[config.mk]
export PLATFORM = asap7
export DESIGN_NAME = cpu_sequencer
export DESIGN_NICKNAME = d
export VERILOG_FILES = /design/src/rtl/cpu_sequencer.sv
export SDC_FILE = /design/constraint.sdc
export NUM_CORES = 1
export LEC_CHECK = 0
export BUFFER_PORTS_ARGS = -buffer_cell BUFx3_ASAP7_75t_R
export CORE_MARGIN = 1.5
export CORE_UTILIZATION = 30
export CORNER = TC
export CTS_CLUSTER_SIZE = 10
export DETAILED_ROUTE_END_ITERATION = 10
export SETUP_SLACK_MARGIN = 2.0
export SYNTH_ARGS = -nofsm -noshare
export SYNTH_HDL_FRONTEND = slang
export SYNTH_SLANG_ARGS = --single-unit
export TNS_END_PERCENT = 100
[constraint.sdc]
# times in ps, capacitances in fF
create_clock -name clk -period 600 [get_ports clk]
set_input_delay 90 -clock clk [delete_from_list [all_inputs] [get_ports clk]]
set_output_delay 90 -clock clk [all_outputs]
set_load 5 [all_outputs]
[src/rtl/cpu_sequencer.sv]
// Control sequencer for the non-pipelined Harvard CPU: fetch handshake, instruction
// register, one-hot phase bus for the ALU, PC, zero flag and branch/halt resolution.
module cpu_sequencer #(
  parameter logic [15:0] RESET_PC = 16'h0000
) (
  input  logic        clk,
  input  logic        reset,
  input  logic [15:0] imem_data,
  input  logic        imem_valid,
  input  logic [15:0] alu_result,
  input  logic        run,
  output logic        imem_req,
  output logic [15:0] pc,
  output logic [15:0] inst,
  output logic [2:0]  state,
  output logic        zero_flag,
  output logic        halted
);

  // Encodings double as the one-hot phase bus the ALU decodes.
  typedef enum logic [2:0] {
    FETCH = 3'b001,
    EXEC1 = 3'b010,
    EXEC2 = 3'b100,
    HALT  = 3'b000
  } state_t;

  state_t      state_q, state_n;
  logic [15:0] pc_n, inst_n, offset, pc_inc, pc_tgt;
  logic        zf_n;
  logic        is_arith, is_ldr, is_b, is_bz, is_bnz, is_halt;

  assign is_arith = inst[15];
  assign is_ldr   = (inst[15:12] == 4'b1101);
  assign is_b     = (inst[15:12] == 4'b0100);
  assign is_bz    = (inst[15:12] == 4'b0101);
  assign is_bnz   = (inst[15:12] == 4'b0110);
  assign is_halt  = (inst[15:12] == 4'b0111);

  assign offset = {{8{inst[7]}}, inst[7:0]};
  assign pc_inc = pc + 16'd1;
  assign pc_tgt = pc + offset;

  always_comb begin
    state_n = state_q;
    pc_n    = pc;
    inst_n  = inst;
    zf_n    = zero_flag;
    case (state_q)
      FETCH: begin
        if (imem_valid) begin
          inst_n  = imem_data;
          state_n = EXEC1;
        end
      end
      EXEC1: begin
        if (is_arith) zf_n = (alu_result == 16'h0000);
        state_n = FETCH;
        if (is_ldr)       state_n = EXEC2;
        else if (is_b)    pc_n = pc_tgt;
        else if (is_bz)   pc_n = zero_flag ? pc_tgt : pc_inc;
        else if (is_bnz)  pc_n = zero_flag ? pc_inc : pc_tgt;
        else if (is_halt) state_n = HALT;
        else              pc_n = pc_inc;
      end
      EXEC2: begin
        pc_n    = pc_inc;
        state_n = FETCH;
      end
      HALT: begin
        if (run) begin
          pc_n    = pc_inc;
          state_n = FETCH;
        end
      end
      default: state_n = FETCH;
    endcase
  end

  always_ff @(posedge clk or posedge reset) begin
    if (reset) begin
      state_q   <= FETCH;
      pc        <= RESET_PC;
      inst      <= 16'h0000;
      zero_flag <= 1'b0;
      halted    <= 1'b0;
    end else begin
      state_q   <= state_n;
      pc        <= pc_n;
      inst      <= inst_n;
      zero_flag <= zf_n;
      halted    <= (state_n == HALT);
    end
  end

  assign state    = state_q;
  assign imem_req = (state_q == FETCH);

endmodule

# Yosys cells after proc, flatten, opt, wreduce, memory -nomap -nowiden
# Index checks and enable logic that the tools add are counted.
# totals
reg_bits	37
in_bits	36
output_inout_bits	38
wordCells	42
# classes
addsub	2
n_eq_ne	11
mux	17
n_reduce_logical	7
# ops
op	n
two-way mux 16 bit	8
one-hot mux 16 bit (3 select lines)	1
adder 16 x 1 -> 16 bit, second input constant	1
adder 16 bit	1
== test 4 x 3 -> 1 bit, second input constant	4
logical NOT 16 bit	1
two-way mux 3 bit	3
one-hot mux 3 bit (3 select lines)	1
logical NOT 3 bit	2
inequality test 5 bit, second input constant	1
== test 4 bit, second input constant	1
two-way mux 1 bit	4
inequality test 2 bit, second input constant	2
AND reduction 2 bit	2
AND reduction 4 bit	1
== test 3 x 1 -> 1 bit, second input constant	1
== test 3 x 2 -> 1 bit, second input constant	1
== test 3 bit, second input constant	1
nonzero test 3 bit	1

# Depth between registers and ports, before layout
# Gate-level depths: netlist of the first run.
# logic_depth
depth_word	8
ltp_mapped	10
depth_no_buf	9

# Worst setup path before layout of the first run
# Ideal clock, no wire load.
# synth_timing
path_kind	reg2reg
from	register inst[1]
to	register pc[10]
setup_ps	18.9
t_arrival_ps	360.3
required_time_ps	581.1
slack_ps	220.8
stages_incl_launch_ff	10
n_path_buf	0
period_less_slack_ps	379.2
path_cell_list	DFFASRHQNx1 INVx1 FAx1 MAJx2 AO21x1 AOI211x1 AO21x1 XNOR2x2 OA211x2 XNOR2x2
# synth_between
elab_chain_len	7
word_cells_on_any_way	8
classes_between	add/sub (1); mux (7)
# synth_rtl
element	line_no	text
start, declared	14	output logic [15:0] inst,
start signal, assigned	90	inst <= inst_n;
adder 16 bit (*)	42	assign pc_tgt = pc + offset;
two-way mux 16 bit (2 in a row)	62	else if (is_bnz) pc_n = zero_flag ? pc_inc : pc_tgt;
two-way mux 16 bit	61	else if (is_bz) pc_n = zero_flag ? pc_tgt : pc_inc;
two-way mux 16 bit (*)	60	else if (is_b) pc_n = pc_tgt;
two-way mux 16 bit (*)	59	if (is_ldr) state_n = EXEC2;
one-hot mux 16 bit (3 select lines) (*)	49	case (state_q)
end signal, assigned	89	pc <= pc_n;
end, declared	13	output logic [15:0] pc,
# Mark *: on every way between the ends. The rest lies on a longest branch, timed or not. The select of a mux whose other input is x is not followed.
# A chain may end at the register's enable or synchronous reset.

# Worst setup path in the final report of the first run
# layout_timing
from	register inst[7]
to	register pc[9]
# The elaborated chain is that of the path after synthesis.

==> flow_summary.ini, run 1 <==
[finish]
final_cell_mix = BUFx3, INVx1, DFFASRHQNx1, TIEHIx1, AO21x1
area_growth_pct = 23.28
num_antenna_cells = 0
num-fill-cells = 682
drive_gt1_share_pct = 38.40
layout_commonest_cell = BUFx3
nets = 437
final_cell_area_um2 = 50.58

[timing]
rsz0062_at_grt = false
fin_setup_tns_ps = 0
clock.fmax_mhz = 2383
worst_pin_slew_ps = 187.8
setup_viol_count_final = 0
fin_ws_ps = 180.4
finalCriticalPeriod_ps = 419.6
clock_skew_ps = 4.004
hold_viol = 0
fin_crit_sh_pct = 69.94
maxSlewViolCount = 0
hold_ws_ps = 50.14
relSlewSlack_pct = 41.32

[clock_network]
cts_repair_resize_count = 0
clkSinkCount = 37
hold_buffers = 0
clk_pin_slew_ps = 25
cts-root-buf = BUFx4
cts_buffers = 5
cts_tree = built
clk_latency_ps = 58
clockBufferDepth = 2
htreeDepth = 2
cts_setup_buffers = 0

[detailed_routing]
wire_per_inst_um = 2.006
drt-total-wl_um = 973
drc_errors = 0
drt_iter0_markers = 83
vias_per_cell = 6.701
firstDrtPassIters = 3
vias = 3250
ant_nets = 0

[place]
dpl-instance-area_um2 = 49.57
dp_slack_ps = 181.8
gp_congestion = 0.5376
place.detailed.hpwl_um = 747
portBuffers = 73

[floorplan]
initial_core_util_pct = 31.02
fp.dieArea_um2 = 215.9
fp.dieH_um = 14.69
die_w_um = 14.69
ios = 74
core_um2 = 132.3
std_cell_rows = 42

[critical_path]
critPathKind = flop to flop
r2r_cells = 7
cp.required_ps = 643
timing.rr.end = pc[9]
start_kind = flop
r2r_setup_slack_ps = 180
cp_data_arrival_time_ps = 462
critPathSlowestCell = DFFASRHQNx1
worstSetupEndpointType = flop
r2r-start = inst[7]
path_cells = INVx1 > AO31x2 > AO22x1 > AO21x1 > XNOR2x2 > NAND3x1 > AND4x1
critPathMaxFanout = 16
slowest_delay_ps = 113

[hold_path]
hold_path_depth = 2
min_from = imem_data[12]
min_to = inst[12]
hold_class = input pin to flop

[synthesis]
synthDistinctLibCells = 40
ys.flop_type = DFFASRHQNx1
synth_area_um2 = 41.03
synth_warnings = 1
async_reset_ff_share_pct = 100.0
syn_area_per_cell_um2 = 0.1332
yosysSeqAreaShare_pct = 34.19
syn_inst = 308
ys_ff_latch = 37

[global_routing]
grt_pass1_wl_mm = 1.553
gr-usage-all-layers_pct = 5.657
gr-total-overflow = 0
grt_pass1_vias = 3032
grt_max_degree = 22

[power]
leakagePower_nw = 36.37
p_per_area_mw_per_mm2 = 12890
ir_drop_mv = 2.666

[run_status]
status = finished clean

[job]
cap_viol_max_count = 0
## layer usage
layer / wire [um] / share of wire (%) / GRT usage (%)
M3: 434 / 45 / 10.28
M2: 395 / 41 / 12.78
M4: 123 / 13 / 3.632
M7: 0 / 0 / 0
M5: 19 / 2.0 / 1.134
M6: 0 / 0 / 0
## critical path, delay by kind of cell, from the launching register on
kind	cells	cell delay [ps]
XOR/XNOR	1	41
AO/OA/AOI/OAI	3	110
buffers and inverters	1	86
flip-flops	1	113
AND/OR/NAND/NOR	2	52
## cell usage after synthesis (7+ instances only)
cell type    instances  area, um2
AND4x1               7     0.7144
OR3x1               15      1.312
DFFASRHQNx1         37      14.03
BUFx2               22      1.604
OR5x1                9      1.050
XNOR2x2             15      2.406
NAND2x1             15      1.312
OR4x1               17      1.735
AO21x1              34      2.974
OA21x2              27      2.756
INVx1               40      1.750
## cell families (layout without fill, tap and decap cells)
| kind of cell | Yosys count | count (layout) | share of synthesized area [%] |
|---|---|---|---|
| and+or+nand+nor | 85 | 85 | 20.50 |
| buffers and inverters | 66 | 123 | 9.168 |
| xor gates and xnor gates | 24 | 24 | 9.559 |
| AOI/OAI and AO/OA | 91 | 91 | 25.02 |
| other | 1 | 37 | 0.1066 |
| adders and majority gates | 4 | 4 | 1.457 |
| DFF | 37 | 37 | 34.19 |
## worst max path at each step
stage,start,end,slack [ps],cells after the start
after global routing,inst[7],pc[9],170,7
final,inst[7],pc[9],180,7
after CTS,inst[7],pc[9],187,7
after global placement,inst[7],pc[13],188,7
after floorplan,inst[1],pc[10],221,9
after detailed placement,inst[7],pc[13],182,7
## metrics by stage
stage          instances  util, %  power [mW]
6_report             485    38.24      0.6519
3_3_place_gp         477    37.48      0.5955
4_1_cts              485    38.24      0.6547
5_1_grt              485    38.24      0.6785
2_1_floorplan        344        -      0.5271
3_5_place_dp         477    37.48      0.5984
## sequential cells by signal, indices dropped and copies added (netlist names)
name / count
pc: 16
zero_flag: 1
inst: 16
halted: 1
state: 3
## final cells by class
type	count	area, um2	area share, %
flip-flops and latches	37	14.03	27.73
clock buffers	7	0.9185	1.816
tie cells	37	1.618	3.200
well taps	84	2.449	4.843
inverters	41	1.808	3.575
multi-input cells	204	23.20	45.86
repair buffers	74	6.474	12.80
clock inverters	1	0.08748	0.1730
## report_power, final
group | internal, mW | switching (mW)
Clock | 0.0298 | 0.0266
Combinational | 0.200 | 0.224
Sequential | 0.118 | 0.0541
Total | 0.348 | 0.304
Note: power is estimated with default switching activity, not from simulation.
==> run 2: changes to the inputs <==
==> constraint.sdc (replaced) <==
# times in ps, capacitances in fF
create_clock -name clk -period 340 [get_ports clk]
set_input_delay 51 -clock clk [delete_from_list [all_inputs] [get_ports clk]]
set_output_delay 51 -clock clk [all_outputs]
set_load 5 [all_outputs]
==> flow_summary.ini, run 2 (synthesis results as in run 1) <==
[critical_path]
startpoint = pc[1]
cp_data_arrival_time_ps = 386
worstSetupEndpointType = flop
cp.required_ps = 382
critPathMaxFanout = 4
r2r_cells = 9
r2r-start = pc[1]
critPathKind = flop to flop
start_kind = flop

[timing]
finalCriticalPeriod_ps = 343.7
hold_viol = 0
maxSlewViolCount = 0
clock.fmax_mhz = 2910
fin_crit_sh_pct = 101.1
clock_skew_ps = 3.493
worst_pin_slew_ps = 124.9
setup_viol_count_final = 1
fin_setup_tns_ps = -3.672
rsz0062_at_grt = true
fin_ws_ps = -3.672
relSlewSlack_pct = 60.98

[global_routing]
grt_pass1_vias = 3129
grt_pass1_wl_mm = 1.553
gr-total-overflow = 0
grt_max_degree = 38
gr-usage-all-layers_pct = 5.558

[place]
gp_congestion = 0.5402
place.detailed.hpwl_um = 772.7
portBuffers = 73
dp_slack_ps = -6.007

[floorplan]
fp.dieArea_um2 = 215.9
initial_core_util_pct = 31.02
core_um2 = 132.3
std_cell_rows = 42
ios = 74
die_w_um = 14.69
fp.dieH_um = 14.69

[detailed_routing]
drc_errors = 0
wire_per_inst_um = 1.880
ant_nets = 0
vias = 3326
firstDrtPassIters = 3
drt_iter0_markers = 92
vias_per_cell = 6.421
drt-total-wl_um = 974

[clock_network]
clkSinkCount = 37
clockBufferDepth = 2
htreeDepth = 2
clk_latency_ps = 57
cts_buffers = 5
clk_pin_slew_ps = 24
cts-root-buf = BUFx4
hold_buffers = 0
cts_tree = built

[power]
pwr-share-comb_pct = 71.6
p_int_mw = 0.6564
netSwitchingFraction_pct = 45.68
p_clk_share_pct = 6.6
leakagePower_nw = 40.69
seq_power_share_pct = 21.8
ir_drop_mv = 4.583
switching_power_mw = 0.5521
p_per_area_mw_per_mm2 = 22640

[run_status]
violations = setup timing
status = complete, but fails checks

[hold_path]
hold_path_depth = 2
min_from = imem_data[6]
hold_class = input pin to flop

[finish]
final_cell_mix = BUFx3, INVx1, DFFASRHQNx1, TIEHIx1, AO21x1
drive_gt1_share_pct = 44.01
num_antenna_cells = 0
nets = 470
area_growth_pct = 30.14
layout_commonest_cell = BUFx3

[job]
cap_viol_max_count = 0
==> run 2: through the flow <==
stage	total power, mW	instances	hold WS [ps]	util [%]	cell area (um2)
floorplan	0.9326	344	61.67	-	42.66
global placement	1.124	505	66.11	39.42	52.14
detailed placement	1.127	505	69.22	39.42	52.14
CTS	1.209	514	10.40	40.06	52.98
global route	1.258	518	7.660	40.37	53.39
finish	1.209	518	12.12	40.37	53.39
==> run 2: final timing paths <==
path,endpoint,slack (ps)
max,pc[10],-4
min,inst[6],12
max reg2reg,pc[10],-4
min reg2reg,pc[15],68
max in group asynchronous,state[0],252
min in group asynchronous,pc[11],28
==> run 2: layer usage <==
layer | GRT usage, % | wire length (um) | vias up
M1 | - | - | 1286
M2 | 12.33 | 389 | 1813
M3 | 10.45 | 453 | 188
M4 | 2.705 | 92 | 39
M5 | 1.787 | 38 | 0
M6 | 0 | 0 | 0
M7 | 0 | 0 | -
==> run 2: what timing repair did <==
item                       in CTS  in global routing
gates resized for setup         0                  1
setup endpoints to repair       6                  8
pin swaps                       4                 13
setup buffers                   1                  4
==> run 2: final cells by class <==
cell class                 instances  area (um2)
clock buffer                       6      0.5832
tap                               84       2.449
multi-input combinational        204       23.21
timing repair buffer             107       9.477
inverter                          41       1.852
sequential                        37       14.03
clock inverter                     2      0.1750
tie                               37       1.618
fill                             690       78.88
==> run 2: power by group through the flow <==
stage / clock network (mW) / logic [mW] / registers, mW
final: 0.0794 / 0.865 / 0.264
after global routing: 0.0858 / 0.903 / 0.269
after CTS: 0.0818 / 0.863 / 0.264
after detailed placement: 0 / 0.858 / 0.269
after global placement: 0 / 0.856 / 0.268
after floorplan: 0 / 0.680 / 0.252
==> run 2: critical path: stages (launching register included) <==
cell         delay [ps]
DFFASRHQNx1          68
INVx2                18
FAx1                 27
MAJx2                34
AO21x2               31
AOI211x1             29
AO21x1               26
XNOR2x2              35
OA211x2              31
XNOR2x2              29
